The PDK used here is ASAP7 with modified .lib files: the timing, capacitance and power values were changed, while the .lef, .gds and wire RC files are unchanged. All results below are for the modified .lib, and differ from what the original PDK gives.

==> config.mk <==
export PLATFORM = asap7
export DESIGN_NAME = rpn_calculator
export DESIGN_NICKNAME = d
export VERILOG_FILES = /design/src/rtl/rpn_calculator.sv
export SDC_FILE = /design/constraint.sdc
export NUM_CORES = 2
export LEC_CHECK = 0
export ABC_AREA = 1
export BUFFER_PORTS_ARGS = -buffer_cell BUFx4_ASAP7_75t_R
export CAP_MARGIN = 20
export CELL_PAD_IN_SITES_DETAIL_PLACEMENT = 1
export CELL_PAD_IN_SITES_GLOBAL_PLACEMENT = 1
export CORE_UTILIZATION = 32
export CORNER = TC
export DETAILED_ROUTE_END_ITERATION = 8
export PLACE_DENSITY = 0.69
export SLEW_MARGIN = 20
export SYNTH_ARGS = -nofsm -noshare
export SYNTH_HDL_FRONTEND = slang
export SYNTH_SLANG_ARGS = --single-unit
export TC_NLDM_LIB_FILES = /design/modified/asap7sc7p5t_AO_RVT_TT_nldm_211120.lib /design/modified/asap7sc7p5t_INVBUF_RVT_TT_nldm_220122.lib /design/modified/asap7sc7p5t_OA_RVT_TT_nldm_211120.lib /design/modified/asap7sc7p5t_SIMPLE_RVT_TT_nldm_211120.lib /design/modified/asap7sc7p5t_SEQ_RVT_TT_nldm_220123.lib
==> constraint.sdc <==
# times in ps, capacitances in fF
create_clock -name CLK -period 7250 [get_ports CLK]
set_input_delay 1087.5 -clock CLK [delete_from_list [all_inputs] [get_ports CLK]]
set_output_delay 1087.5 -clock CLK [all_outputs]
set_load 0.5 [all_outputs]
==> src/rtl/rpn_calculator.sv <==
// rtl/rpn_calculator.sv - postfix calculator core with LIFO operand stack; optional divider enabled by RPN_DIV_EN
module rpn_calculator #(
    parameter int WIDTH = 32,
    parameter int DEPTH = 16
) (
    input  logic                       CLK,
    input  logic                       RST,
    input  logic                       input_stb,
    input  logic [WIDTH-1:0]           input_data,
    input  logic                       is_input_operator,
    output logic                       input_ack,
    output logic                       output_stb,
    output logic [WIDTH-1:0]           output_data,
    output logic [1:0]                 output_err,
    input  logic                       output_ack,
    output logic [$clog2(DEPTH+1)-1:0] stack_depth
);
    localparam int DW    = $clog2(DEPTH + 1);
    localparam int AW    = $clog2(DEPTH);
    localparam int SLOTS = 1 << AW;

    localparam logic [2:0] S_IDLE = 3'd0;
    localparam logic [2:0] S_PUSH = 3'd1;
    localparam logic [2:0] S_EXEC = 3'd2;
    localparam logic [2:0] S_DIV  = 3'd3;
    localparam logic [2:0] S_EMIT = 3'd4;
    localparam logic [2:0] S_ERR  = 3'd5;
    localparam logic [2:0] S_ACK  = 3'd6;

    localparam logic [2:0] OP_ADD  = 3'b000;
    localparam logic [2:0] OP_SUB  = 3'b001;
    localparam logic [2:0] OP_MUL  = 3'b010;
    localparam logic [2:0] OP_DIV  = 3'b011;
    localparam logic [2:0] OP_EMIT = 3'b100;
    localparam logic [2:0] OP_CLR  = 3'b101;

    localparam logic [1:0] E_UNDER = 2'b01;
    localparam logic [1:0] E_OVER  = 2'b10;
    localparam logic [1:0] E_ILL   = 2'b11;

    logic [2:0]       state_q, state_d;
    logic [DW-1:0]    depth_q, depth_d;
    logic [2:0]       op_q, op_d;
    logic [WIDTH-1:0] data_q, data_d;
    logic [1:0]       err_q, err_d;

    logic [WIDTH-1:0] stack_mem [SLOTS];
    logic             wr_en;
    logic [AW-1:0]    wr_idx;
    logic [WIDTH-1:0] wr_data;

    logic [AW-1:0]    top_idx, second_idx;
    logic [WIDTH-1:0] top, second;
    logic [WIDTH-1:0] alu_result;

    assign top_idx    = AW'(depth_q - DW'(1));
    assign second_idx = AW'(depth_q - DW'(2));
    assign top        = stack_mem[top_idx];
    assign second     = stack_mem[second_idx];

`ifdef RPN_DIV_EN
    localparam int CW = $clog2(WIDTH);

    logic [WIDTH-1:0] quo_q, quo_d;
    logic [WIDTH-1:0] rem_q, rem_d;
    logic [CW-1:0]    cnt_q, cnt_d;
    logic [WIDTH:0]   rem_shift, rem_diff;
    logic             rem_fits;

    // One restoring-division step: shift in the next dividend bit, subtract the divisor if it fits
    always_comb begin
        rem_shift = {rem_q, quo_q[WIDTH-1]};
        rem_diff  = rem_shift - {1'b0, top};
        rem_fits  = (rem_shift >= {1'b0, top});
    end
`endif

    // Result of the two-operand operators; second is the deeper entry, top the most recent
    always_comb begin
        alu_result = '0;
        case (op_q)
            OP_ADD:  alu_result = second + top;
            OP_SUB:  alu_result = second - top;
            OP_MUL:  alu_result = second * top;
`ifdef RPN_DIV_EN
            OP_DIV:  alu_result = quo_q;
`endif
            default: alu_result = '0;
        endcase
    end

    // Token dispatch and sequencing; all depth checks happen before the stack is touched
    always_comb begin
        state_d = state_q;
        depth_d = depth_q;
        op_d    = op_q;
        data_d  = data_q;
        err_d   = err_q;
        wr_en   = 1'b0;
        wr_idx  = top_idx;
        wr_data = alu_result;
`ifdef RPN_DIV_EN
        quo_d   = quo_q;
        rem_d   = rem_q;
        cnt_d   = cnt_q;
`endif
        case (state_q)
            S_IDLE: begin
                if (input_stb) begin
                    data_d = input_data;
                    op_d   = input_data[2:0];
                    if (!is_input_operator) begin
                        if (depth_q == DW'(DEPTH)) begin
                            err_d   = E_OVER;
                            depth_d = '0;
                            state_d = S_ERR;
                        end else begin
                            state_d = S_PUSH;
                        end
                    end else begin
                        case (input_data[2:0])
                            OP_ADD, OP_SUB, OP_MUL: begin
                                if (depth_q < DW'(2)) begin
                                    err_d   = E_UNDER;
                                    depth_d = '0;
                                    state_d = S_ERR;
                                end else begin
                                    state_d = S_EXEC;
                                end
                            end
                            OP_DIV: begin
`ifdef RPN_DIV_EN
                                if (depth_q < DW'(2)) begin
                                    err_d   = E_UNDER;
                                    depth_d = '0;
                                    state_d = S_ERR;
                                end else if (top == '0) begin
                                    err_d   = E_ILL;
                                    depth_d = '0;
                                    state_d = S_ERR;
                                end else begin
                                    quo_d   = second;
                                    rem_d   = '0;
                                    cnt_d   = '0;
                                    state_d = S_DIV;
                                end
`else
                                err_d   = E_ILL;
                                depth_d = '0;
                                state_d = S_ERR;
`endif
                            end
                            OP_EMIT: begin
                                if (depth_q == '0) begin
                                    err_d   = E_UNDER;
                                    depth_d = '0;
                                    state_d = S_ERR;
                                end else begin
                                    state_d = S_EMIT;
                                end
                            end
                            OP_CLR: begin
                                depth_d = '0;
                                state_d = S_ACK;
                            end
                            default: begin
                                err_d   = E_ILL;
                                depth_d = '0;
                                state_d = S_ERR;
                            end
                        endcase
                    end
                end
            end
            S_PUSH: begin
                wr_en   = 1'b1;
                wr_idx  = AW'(depth_q);
                wr_data = data_q;
                depth_d = depth_q + DW'(1);
                state_d = S_ACK;
            end
            S_EXEC: begin
                wr_en   = 1'b1;
                wr_idx  = second_idx;
                wr_data = alu_result;
                depth_d = depth_q - DW'(1);
                state_d = S_ACK;
            end
            S_DIV: begin
`ifdef RPN_DIV_EN
                if (rem_fits) begin
                    rem_d = rem_diff[WIDTH-1:0];
                    quo_d = {quo_q[WIDTH-2:0], 1'b1};
                end else begin
                    rem_d = rem_shift[WIDTH-1:0];
                    quo_d = {quo_q[WIDTH-2:0], 1'b0};
                end
                cnt_d = cnt_q + CW'(1);
                if (cnt_q == CW'(WIDTH - 1)) begin
                    state_d = S_EXEC;
                end
`else
                state_d = S_IDLE;
`endif
            end
            S_EMIT: begin
                if (output_ack) begin
                    depth_d = depth_q - DW'(1);
                    state_d = S_ACK;
                end
            end
            S_ERR: begin
                if (output_ack) begin
                    state_d = S_ACK;
                end
            end
            S_ACK: begin
                state_d = S_IDLE;
            end
            default: begin
                state_d = S_IDLE;
            end
        endcase
    end

    // Control state; reset abandons any token in flight
    always_ff @(posedge CLK) begin
        if (RST) begin
            state_q <= S_IDLE;
            depth_q <= '0;
            op_q    <= '0;
            data_q  <= '0;
            err_q   <= '0;
        end else begin
            state_q <= state_d;
            depth_q <= depth_d;
            op_q    <= op_d;
            data_q  <= data_d;
            err_q   <= err_d;
        end
    end

`ifdef RPN_DIV_EN
    // Divider working registers
    always_ff @(posedge CLK) begin
        if (RST) begin
            quo_q <= '0;
            rem_q <= '0;
            cnt_q <= '0;
        end else begin
            quo_q <= quo_d;
            rem_q <= rem_d;
            cnt_q <= cnt_d;
        end
    end
`endif

    // Stack storage; contents are meaningless above the current depth
    always_ff @(posedge CLK) begin
        if (wr_en) begin
            stack_mem[wr_idx] <= wr_data;
        end
    end

    assign input_ack   = (state_q == S_ACK);
    assign output_stb  = (state_q == S_EMIT) || (state_q == S_ERR);
    assign output_data = (state_q == S_EMIT) ? top : '0;
    assign output_err  = (state_q == S_ERR) ? err_q : 2'b00;
    assign stack_depth = depth_q;

endmodule

==> asap7_excerpts/config.mk <==
# From asap7/config.mk (excerpt)
# The design's config.mk overrides what is set with ?=.
export DONT_USE_CELLS          = *x1p*_ASAP7* *xp*_ASAP7*
export DONT_USE_CELLS          += SDF* ICG*
export IO_PLACER_H             ?= M4
export IO_PLACER_V             ?= M5
export PLACE_DENSITY ?= 0.60
export MIN_ROUTING_LAYER       ?= M2
export MIN_CLK_ROUTING_LAYER   ?= M4
export MAX_ROUTING_LAYER       ?= M7
==> asap7_excerpts/tech.lef <==
# From asap7/lef/asap7_tech_1x_201209.lef (excerpt)
LAYER M1
  TYPE ROUTING ;
  DIRECTION VERTICAL ;
  PITCH 0.036 ;
  WIDTH 0.018 ;
END M1
LAYER M2
  TYPE ROUTING ;
  DIRECTION HORIZONTAL ;
  WIDTH 0.018 ;
  PITCH 0.045 0.036 ;
END M2
LAYER M3
  TYPE ROUTING ;
  DIRECTION VERTICAL ;
  PITCH 0.036 ;
  WIDTH 0.018 ;
END M3
LAYER M4
  TYPE ROUTING ;
  DIRECTION HORIZONTAL ;
  PITCH 0.048 ;
  WIDTH 0.024 ;
END M4
LAYER M5
  TYPE ROUTING ;
  DIRECTION VERTICAL ;
  PITCH 0.048 ;
  WIDTH 0.024 ;
END M5
LAYER M6
  TYPE ROUTING ;
  DIRECTION HORIZONTAL ;
  PITCH 0.064 ;
  WIDTH 0.032 ;
END M6
LAYER M7
  TYPE ROUTING ;
  DIRECTION VERTICAL ;
  PITCH 0.064 ;
  WIDTH 0.032 ;
  TYPE ROUTING ;
  DIRECTION VERTICAL ;
END M7
# From asap7/lef/asap7sc7p5t_28_R_1x_220121a.lef (excerpt)
SITE asap7sc7p5t
  CLASS CORE ;
  SIZE 0.054 BY 0.270 ;
END asap7sc7p5t
==> asap7_excerpts/setRC.tcl <==
# From asap7/setRC.tcl (excerpt)
# kohm/um and fF/um, for estimates until the routed wires are extracted.
set_layer_rc -layer M2 -resistance 4.62311E-02 -capacitance 1.84542E-01
set_layer_rc -layer M3 -resistance 3.63251E-02 -capacitance 1.53955E-01
set_layer_rc -layer M4 -resistance 2.03083E-02 -capacitance 1.89434E-01
set_layer_rc -layer M5 -resistance 1.93005E-02 -capacitance 1.71593E-01
set_layer_rc -layer M6 -resistance 1.18619E-02 -capacitance 1.76146E-01
set_layer_rc -layer M7 -resistance 1.25311E-02 -capacitance 1.47030E-01
set_wire_rc -signal -resistance 3.23151E-02 -capacitance 1.73323E-01
set_wire_rc -clock -resistance 5.13971E-02 -capacitance 1.44549E-01
==> asap7_excerpts/modified/cells.lib <==
/* modified .lib (not the original values) */
/* An excerpt, not the whole library; the values are the modified ones that the flow read. Cells:
   for some kinds of gate, the type with the most total area after synthesis. It also covers part of
   the worst setup path after layout. Delay tables are given for some arcs of that path, cut to the
   rows and columns near its slews and loads. Where several tables fit an arc's edges, the slowest
   sets its delay; tables that set no delay on this path are left out. Further tables are examples,
   with their first few index points only. All files have the units and conditions of the first.
   Other cells, attributes and tables are omitted. */
/* /design/modified/asap7sc7p5t_AO_RVT_TT_nldm_211120.lib (modified) */
library (asap7sc7p5t_AO_RVT_TT_nldm_211120) {
  delay_model : table_lookup;
  capacitive_load_unit (1,ff);
  leakage_power_unit : "1pW";
  time_unit : "1ps";
  voltage_unit : "1V";
  nom_voltage : 0.7;
  lu_table_template (delay_template_7x7_x1) {
    variable_1 : input_net_transition;
    variable_2 : total_output_net_capacitance;
  }
  cell (AO21x1_ASAP7_75t_R) {
    area : 0.08748;
    leakage_power () {
      value : 101.92;
    }
    pin (Y) {
      direction : output;
      function : "(A1 * A2) + (B)";
      timing () {
        related_pin : "B";
        timing_sense : positive_unate;
        timing_type : combinational;
        when : "(!A1 * A2)";
        cell_rise (delay_template_7x7_x1) {
          index_1 ("20, 40, 80, 160");
          index_2 ("0.72, 1.44");
          values ( \
            "30.8666, 36.0438", \
            "37.7914, 43.0508", \
            "47.1952, 52.5853", \
            "59.3752, 65.1008" \
          );
        }
      }
    }
    pin (A1) {
      direction : input;
      capacitance : 0.522663;
    }
    pin (A2) {
      direction : input;
      capacitance : 0.535819;
    }
    pin (B) {
      direction : input;
      capacitance : 0.536493;
    }
  }
}
/* /design/modified/asap7sc7p5t_INVBUF_RVT_TT_nldm_220122.lib (modified) */
library (asap7sc7p5t_INVBUF_RVT_TT_nldm_211120) {
  lu_table_template (delay_template_7x7_x1) {
    variable_1 : input_net_transition;
    variable_2 : total_output_net_capacitance;
  }
  cell (BUFx2_ASAP7_75t_R) {
    area : 0.0729;
    leakage_power () {
      value : 100.955;
    }
    pin (Y) {
      direction : output;
      function : "A";
    }
    pin (A) {
      direction : input;
      capacitance : 0.657163;
    }
  }
  cell (BUFx6f_ASAP7_75t_R) {
    area : 0.1458;
    pin (Y) {
      direction : output;
      function : "A";
      timing () {
        related_pin : "A";
        timing_sense : positive_unate;
        timing_type : combinational;
        cell_rise (delay_template_7x7_x1) {
          index_1 ("20, 40, 80, 160");
          index_2 ("11.52, 23.04");
          values ( \
            "51.955, 67.5958", \
            "62.0121, 77.7311", \
            "75.7784, 91.5177", \
            "94.3354, 110.127" \
          );
        }
      }
    }
    pin (A) {
      direction : input;
      capacitance : 1.47953;
    }
  }
  cell (INVx1_ASAP7_75t_R) {
    area : 0.04374;
    leakage_power () {
      value : 55.2515;
    }
    pin (Y) {
      direction : output;
      function : "!A";
      timing () {
        related_pin : "A";
        timing_sense : negative_unate;
        timing_type : combinational;
        cell_rise (delay_template_7x7_x1) {
          index_1 ("10, 20, 40, 80");
          index_2 ("0.72, 1.44");
          values ( \
            "9.91727, 13.2421", \
            "13.2162, 17.4062", \
            "17.8865, 23.5964", \
            "24.0355, 32.0606" \
          );
        }
      }
    }
    pin (A) {
      direction : input;
      capacitance : 0.60133;
    }
  }
}
/* /design/modified/asap7sc7p5t_OA_RVT_TT_nldm_211120.lib (modified) */
library (asap7sc7p5t_OA_RVT_TT_nldm_211120) {
  lu_table_template (delay_template_7x7_x1) {
    variable_1 : input_net_transition;
    variable_2 : total_output_net_capacitance;
  }
  cell (OAI21x1_ASAP7_75t_R) {
    area : 0.11664;
    leakage_power () {
      value : 120.473;
    }
    pin (Y) {
      direction : output;
      function : "(!A1 * !A2) + (!B)";
      timing () {
        related_pin : "A2";
        timing_sense : negative_unate;
        timing_type : combinational;
        cell_rise (delay_template_7x7_x1) {
          index_1 ("10, 20, 40, 80, 160");
          index_2 ("0.72, 1.44, 2.88");
          values ( \
            "12.86, 15.9884, 22.2015", \
            "15.5741, 18.9296, 25.1417", \
            "19.548, 23.5531, 30.6991", \
            "25.1959, 30.0853, 39.0755", \
            "32.9963, 39.6923, 51.1433" \
          );
        }
      }
    }
    pin (A1) {
      direction : input;
      capacitance : 1.03453;
    }
    pin (A2) {
      direction : input;
      capacitance : 0.885822;
    }
    pin (B) {
      direction : input;
      capacitance : 1.16314;
    }
  }
}
/* /design/modified/asap7sc7p5t_SIMPLE_RVT_TT_nldm_211120.lib (modified) */
library (asap7sc7p5t_SIMPLE_RVT_TT_nldm_211120) {
  lu_table_template (delay_template_7x7_x1) {
    variable_1 : input_net_transition;
    variable_2 : total_output_net_capacitance;
  }
  power_lut_template (power_template_7x7_x1) {
    variable_1 : input_transition_time;
    variable_2 : total_output_net_capacitance;
  }
  cell (AND2x2_ASAP7_75t_R) {
    area : 0.08748;
    leakage_power () {
      value : 209.7;
    }
    pin (Y) {
      direction : output;
      function : "(A * B)";
    }
    pin (A) {
      direction : input;
      capacitance : 0.521992;
    }
    pin (B) {
      direction : input;
      capacitance : 0.568428;
    }
  }
  cell (AND4x1_ASAP7_75t_R) {
    area : 0.10206;
    pin (Y) {
      direction : output;
      function : "(A * B * C * D)";
      timing () {
        related_pin : "C";
        timing_sense : positive_unate;
        timing_type : combinational;
        cell_rise (delay_template_7x7_x1) {
          index_1 ("10, 20, 40");
          index_2 ("5.76, 11.52");
          values ( \
            "100.176, 143.425", \
            "103.551, 146.83", \
            "110.026, 153.332" \
          );
        }
      }
    }
    pin (A) {
      direction : input;
      capacitance : 0.64219;
    }
    pin (B) {
      direction : input;
      capacitance : 0.596723;
    }
    pin (C) {
      direction : input;
      capacitance : 0.593248;
    }
    pin (D) {
      direction : input;
      capacitance : 0.613201;
    }
  }
  cell (FAx1_ASAP7_75t_R) {
    area : 0.20412;
    leakage_power () {
      value : 178.239;
    }
    pin (CON) {
      direction : output;
      function : "(!A * !B) + (!A * !CI) + (!B * !CI)";
      timing () {
        related_pin : "A";
        timing_sense : negative_unate;
        timing_type : combinational;
        cell_rise (delay_template_7x7_x1) {
          index_1 ("5, 10");
          index_2 ("0.72, 1.44, 2.88");
          values ( \
            "35.167, 45.4831, 66.0026", \
            "38.0963, 48.5109, 69.0052" \
          );
        }
      }
      internal_power () {
        related_pin : "CI";
        when : "(!A * B)";
        rise_power (power_template_7x7_x1) {
          index_1 ("5, 10");
          index_2 ("0.72, 1.44");
          values ( \
            "0.311775, 0.312986", \
            "0.30957, 0.310636" \
          );
        }
      }
    }
    pin (SN) {
      direction : output;
      function : "(A * B * !CI) + (A * !B * CI) + (!A * B * CI) + (!A * !B * !CI)";
    }
    pin (A) {
      direction : input;
      capacitance : 1.6808;
    }
    pin (B) {
      direction : input;
      capacitance : 1.83697;
    }
    pin (CI) {
      direction : input;
      capacitance : 1.3749;
    }
  }
  cell (NAND2x1_ASAP7_75t_R) {
    area : 0.08748;
    leakage_power () {
      value : 86.6737;
    }
    pin (Y) {
      direction : output;
      function : "(!A) + (!B)";
      timing () {
        related_pin : "A";
        timing_sense : negative_unate;
        timing_type : combinational;
        cell_rise (delay_template_7x7_x1) {
          index_1 ("5, 10, 20");
          index_2 ("0.72, 1.44");
          values ( \
            "18.1599, 23.3473", \
            "21.1619, 26.5195", \
            "27.5637, 32.8204" \
          );
        }
      }
      internal_power () {
        related_pin : "B";
        rise_power (power_template_7x7_x1) {
          index_1 ("5, 10");
          index_2 ("0.72, 1.44, 2.88");
          values ( \
            "0.190017, 0.197576, 0.203698", \
            "0.182542, 0.188464, 0.195314" \
          );
        }
      }
    }
    pin (A) {
      direction : input;
      capacitance : 1.26743;
    }
    pin (B) {
      direction : input;
      capacitance : 1.26762;
    }
  }
  cell (NOR2x1_ASAP7_75t_R) {
    area : 0.08748;
    leakage_power () {
      value : 83.7041;
    }
    pin (Y) {
      direction : output;
      function : "(!A * !B)";
      timing () {
        related_pin : "B";
        timing_sense : negative_unate;
        timing_type : combinational;
        cell_rise (delay_template_7x7_x1) {
          index_1 ("20, 40");
          index_2 ("0.72, 1.44");
          values ( \
            "14.3651, 18.5155", \
            "18.3405, 23.8843" \
          );
        }
      }
    }
    pin (A) {
      direction : input;
      capacitance : 1.27173;
    }
    pin (B) {
      direction : input;
      capacitance : 1.29182;
    }
  }
  cell (OR3x1_ASAP7_75t_R) {
    area : 0.08748;
    leakage_power () {
      value : 119.532;
    }
    pin (Y) {
      direction : output;
      function : "(A) + (B) + (C)";
      timing () {
        related_pin : "A";
        timing_sense : positive_unate;
        timing_type : combinational;
        cell_rise (delay_template_7x7_x1) {
          index_1 ("5, 10");
          index_2 ("0.72, 1.44, 2.88");
          values ( \
            "15.4335, 18.9834, 25.7296", \
            "17.3773, 20.9205, 27.6774" \
          );
        }
      }
    }
    pin (A) {
      direction : input;
      capacitance : 0.550103;
    }
    pin (B) {
      direction : input;
      capacitance : 0.514348;
    }
    pin (C) {
      direction : input;
      capacitance : 0.514614;
    }
  }
  cell (XNOR2x2_ASAP7_75t_R) {
    area : 0.16038;
    pin (Y) {
      direction : output;
      function : "(A * B) + (!A * !B)";
      timing () {
        related_pin : "B";
        timing_sense : negative_unate;
        timing_type : combinational;
        when : "!A";
        cell_fall (delay_template_7x7_x1) {
          index_1 ("10, 20, 40");
          index_2 ("1.44, 2.88");
          values ( \
            "63.3913, 69.8358", \
            "68.064, 74.5517", \
            "75.048, 81.5272" \
          );
        }
      }
    }
    pin (A) {
      direction : input;
      capacitance : 1.19637;
    }
    pin (B) {
      direction : input;
      capacitance : 1.15663;
    }
  }
  cell (XOR2x2_ASAP7_75t_R) {
    area : 0.16038;
    leakage_power () {
      value : 339.799;
    }
    pin (Y) {
      direction : output;
      function : "(A * !B) + (!A * B)";
    }
    pin (A) {
      direction : input;
      capacitance : 1.13263;
    }
    pin (B) {
      direction : input;
      capacitance : 1.1956;
    }
  }
}
/* /design/modified/asap7sc7p5t_SEQ_RVT_TT_nldm_220123.lib (modified) */
library (asap7sc7p5t_SEQ_RVT_TT_nldm_220123) {
  lu_table_template (delay_template_7x7) {
    variable_1 : input_net_transition;
    variable_2 : total_output_net_capacitance;
  }
  power_lut_template (passive_power_template_7x1) {
    variable_1 : input_transition_time;
  }
  cell (DFFHQNx1_ASAP7_75t_R) {
    area : 0.2916;
    leakage_power () {
      value : 241.224;
    }
    pin (QN) {
      direction : output;
      function : "IQN";
    }
    pin (CLK) {
      direction : input;
      capacitance : 0.465241;
      internal_power () {
        when : "(!D * !QN)";
        fall_power (passive_power_template_7x1) {
          index_1 ("5, 10");
          values ( \
            "0.585314, 0.581813" \
          );
        }
      }
    }
    pin (D) {
      direction : input;
      capacitance : 0.547646;
    }
    ff (IQN,IQNN) {
      clocked_on : "CLK";
      next_state : "!D";
    }
  }
  cell (DFFHQNx3_ASAP7_75t_R) {
    area : 0.32076;
    pin (QN) {
      direction : output;
      function : "IQN";
      timing () {
        related_pin : "CLK";
        timing_sense : non_unate;
        timing_type : rising_edge;
        cell_rise (delay_template_7x7) {
          index_1 ("10, 20, 40");
          index_2 ("11.52, 23.04, 46.08");
          values ( \
            "115.539, 140.777, 184.827", \
            "119.905, 145.141, 189.192", \
            "127.247, 152.487, 196.537" \
          );
        }
      }
    }
    pin (CLK) {
      direction : input;
      capacitance : 0.465757;
    }
    pin (D) {
      direction : input;
      capacitance : 0.547506;
    }
    ff (IQN,IQNN) {
      clocked_on : "CLK";
      next_state : "!D";
    }
  }
}
The following results are with the modified .lib, not the original.
---- Use of the excerpt's cells after synthesis ----
instances and area
  cell type         count  total area (sq um)
  DFFHQNx1          554    161.546
  FAx1              395    80.627
  NAND2x1           799    69.897
  OAI21x1           583    68.001
  INVx1             1,527  66.791
  NOR2x1            755    66.047
  AO21x1            692    60.536
  BUFx2             375    27.338
  XOR2x2            153    24.538
  OR3x1             153    13.384
  AND2x2            83     7.261
  XNOR2x2           36     5.774
  BUFx6f            20     2.916
  AND4x1            15     1.531
  other types (36)  1,027  117.938
  all cells         7,167  774.125

---- Slew, load and delay along the final worst setup path ----
Extracted parasitics: loads include the wires, and delays are computed at the effective capacitance, not at the whole load.
launch
  kind .................................... reg2reg
  clock arrival at the launching flip-flop .. 196.2 ps
arcs
  cell type       timing arc  edges       wire delay to the input (ps)  slew at the input (ps)  fanout  load capacitance (fF)  cell delay (ps)
  DFFHQNx3        CLK->QN     rise->rise  0.0                           39.6                    15      23.19                  150.1
  BUFx3           A->Y        rise->rise  6.3                           124.4                   24      26.93                  141.7
  NOR2x1          A->Y        rise->fall  2.0                           175.1                   9       9.21                   101.6
  BUFx3           A->Y        fall->fall  0.3                           126.3                   23      28.19                  144.0
  INVx2           A->Y        fall->rise  5.9                           150.5                   5       6.44                   60.1
  BUFx10          A->Y        rise->rise  1.2                           73.3                    18      19.31                  83.8
  BUFx6f          A->Y        rise->rise  9.8                           64.0                    13      14.87                  69.3
  AO21x1          B->Y        rise->rise  5.9                           61.9                    1       0.61                   42.1
  AO21x1          B->Y        rise->rise  0.0                           22.3                    1       0.68                   31.4
  AND4x1          C->Y        rise->rise  0.1                           23.8                    7       9.42                   129.2
  NOR2x1          A->Y        rise->fall  6.4                           180.0                   5       8.54                   99.4
  INVx2           A->Y        fall->rise  1.9                           120.5                   18      30.48                  118.6
  (+22 left out)  --          --          --                            --                      --      --                     --
  OAI21x1         A1->Y       rise->fall  0.2                           32.1                    1       0.66                   12.9
  INVx1           A->Y        fall->rise  0.0                           17.3                    1       1.42                   16.1
  NOR2x1          A->Y        rise->fall  0.1                           19.4                    1       1.25                   18.1
  XOR2x2          A->Y        fall->rise  0.1                           19.8                    2       2.94                   72.7
  NOR3x1          B->Y        rise->fall  0.2                           34.1                    1       1.52                   26.3
  NOR2x1          B->Y        fall->rise  0.2                           28.9                    1       1.33                   20.2
  XNOR2x2         B->Y        rise->fall  0.1                           24.4                    2       2.11                   72.5
  INVx1           A->Y        fall->rise  0.4                           25.9                    1       1.34                   18.6
  NOR2x1          A->Y        rise->fall  0.1                           21.3                    1       1.14                   18.2
  OAI21x1         A2->Y       fall->rise  0.1                           21.7                    1       1.52                   19.6
  OAI21x1         A1->Y       rise->fall  0.2                           43.0                    16      18.34                  67.7
  OAI21x1         A2->Y       fall->rise  11.5                          152.5                   1       0.85                   33.5
at the end point
  arrival ................................. 3,169.5 ps
  data required time ...................... 7,415.3 ps
  slack ................................... 4,245.8 ps

The following results are with the modified .lib, not the original.
==> metrics <==
filler cell count about 14,000; period utilization between 40% and 50%; DRT M2 WL slightly below 9 mm; CTS Hold Bufs 0; Core Region 2401 um2; register area share after synthesis 20.87%; clock skew roughly 22 ps; Worst EP required between 7000 and 8000 ps; H-tree depth 1; mapped cell area ~770 um2; Netlist cell types 50; Worst Tran Pin Value approximately 260 ps; Sinks on Clock Net 554; Worst Setup End Kind flip-flop; Setup Viol. Count Final 0; DRC 0; Via Count 59,530; maxcap violations 0; Area contributors post-synth DFFHQNx1, FAx1, NAND2x1, OAI21x1, INVx1; Final Hold Viols 0; Overflow after GRT 0; gpl congestion approximately 0.60; Final Net Count approximately 7,300; fmax 0.3329 GHz; DR vias/cell 8.064; Synth async-reset ratio 0%; CP startpoint kind flip-flop; Die Wd between 50 and 60 um; Mapped Cells 7,167; outcome completed; Rel. slew slack 19.52%; count of cells resized by post-cts repair 0; syn_area_per_cell between 0.1 and 0.15 um2; area leader, netlist DFFHQNx1; Clock Pin Slew Worst Setup and Hold Paths 40 ps; fraction of layout cells with a size suffix above 1 between 10% and 20%; HP Class reg2reg; kind of critical path reg2reg; I/O pin cnt 78; Max Buffers Root-to-Sink 3; clk root buf BUFx16f; crit path DAT 3170 ps; Yosys top cell area share a little over a fifth; Die Ht just over 50 um; Crit Path Max Fanout 24; crit-path leading delay family adder cells; Synth Flop Type DFFHQNx1; worst path buffer plus inverter count 12; Routed Antenna Nets 0; Initial DRC Count 1,130; first-pass GRT wire length 34.06 mm; WL M4 2.272 mm; Area growth syn-to-layout 1.273%; Diodes inserted 0; Yosys reg bits roughly 550; M3 routed WL 12.32 mm; largest stage delay on the critical path about 170 ps; Routed WL 23.75 mm; GRT Util Overall 10.63%; slowest CP cell FAx1; min cycle time layout 3004 ps; count leader, synth INVx1; postcts setup bufs 0; DP HPWL approximately 17 mm; worst skew pair latency a little over 200 ps; largest net degree at the start of global routing 90; vias in the first global route between 50,000 and 60,000; initial core utilization about a third; Ys Warns 1; Slew Viols, Final 0; most common library cells after synthesis INVx1, NAND2x1, NOR2x1; cell mode on critical path FAx1; CTS tree built; Pre-antenna DRT Iters 4; Routed wire per std cell 3.217 um; RSZ-0062 raised after global routing no; Reg2Reg Setup Slack 4246 ps; CTS Buf Count 25; Synthesized Nets roughly 7,600; die area 2620 um2; Rows 181; Buffers on Ports 77; setup TNS 0 ps
area by class of cell:
class | count | area, um2 | area share [%]
multi-input combinational | 4555 | 501.7 | 64.00
clock inverter | 13 | 1.531 | 0.1953
timing repair buffer | 226 | 25.27 | 3.223
inverter | 1549 | 68.96 | 8.797
clock buffer | 32 | 11.66 | 1.488
tap | 453 | 13.21 | 1.685
sequential | 554 | 161.6 | 20.61
flip-flops by register name (all words and copies together), names as in the netlist:
name	cells
data_q	30
state_q	3
stack_depth	5
err_q	2
op_q	2
stack_mem	512
cell families after synthesis:
group	count (synthesis)	synth area share (%)
XOR/XNOR	191	3.961
buffers and inverters	2058	14.32
adder cells (fa/ha/maj)	396	10.43
AO/OA/AOI/OAI	1980	27.57
flip-flops	554	20.87
AND/OR/NAND/NOR	1988	22.85
per-stage QoR:
step / instances / instance area, um2 / util (%) / setup WS (ps) / hold WS (ps)
after floorplan: 7167 / 774.1 / - / 4767 / 67.10
after global placement: 7311 / 765.7 / 31.89 / 4321 / 68.55
after detailed placement: 7317 / 766.7 / 31.93 / 4330 / 70.05
after CTS: 7362 / 779.9 / 32.48 / 4303 / 69.17
after global routing: 7382 / 784.0 / 32.65 / 4154 / 72.02
final: 7382 / 784.0 / 32.65 / 4246 / 69.59
layer usage:
metal / global-route usage (%) / up-vias
M5: 1.297 / 4
M6: 0.01868 / 2
M1: - / 20890
M4: 1.577 / 267
M7: 0 / -
M3: 23.58 / 3528
M2: 24.67 / 34840
layout by cell type, fill, tap and decap left out, types with 38 or more instances in the layout:
cell / instances
DFFHQNx1: 552
AOI21x1: 43
AND2x2: 83
INVx1: 1509
NAND2x1: 799
OR3x1: 153
AO32x1: 56
BUFx4: 77
AO22x1: 61
XOR2x2: 153
BUFx6f: 38
NOR2x1: 755
BUFx3: 98
OA22x2: 42
AO21x1: 692
FAx1: 395
OAI22x1: 59
OA211x2: 139
OR2x2: 104
OAI21x1: 583
OA21x2: 249
final timing paths:
kind,start,end,depth (start not counted)
worst max-delay path,stack_depth[1],stack_mem[6][31],40
worst max register to register,stack_depth[1],stack_mem[6][31],40
worst min-delay path,stack_mem[9][12],stack_mem[9][12],1
worst min register to register,stack_mem[9][12],stack_mem[9][12],1
Power is left out: the tool's default activity adds up to more than one toggle a clock period on the data nets, which glitch-free logic cannot reach.
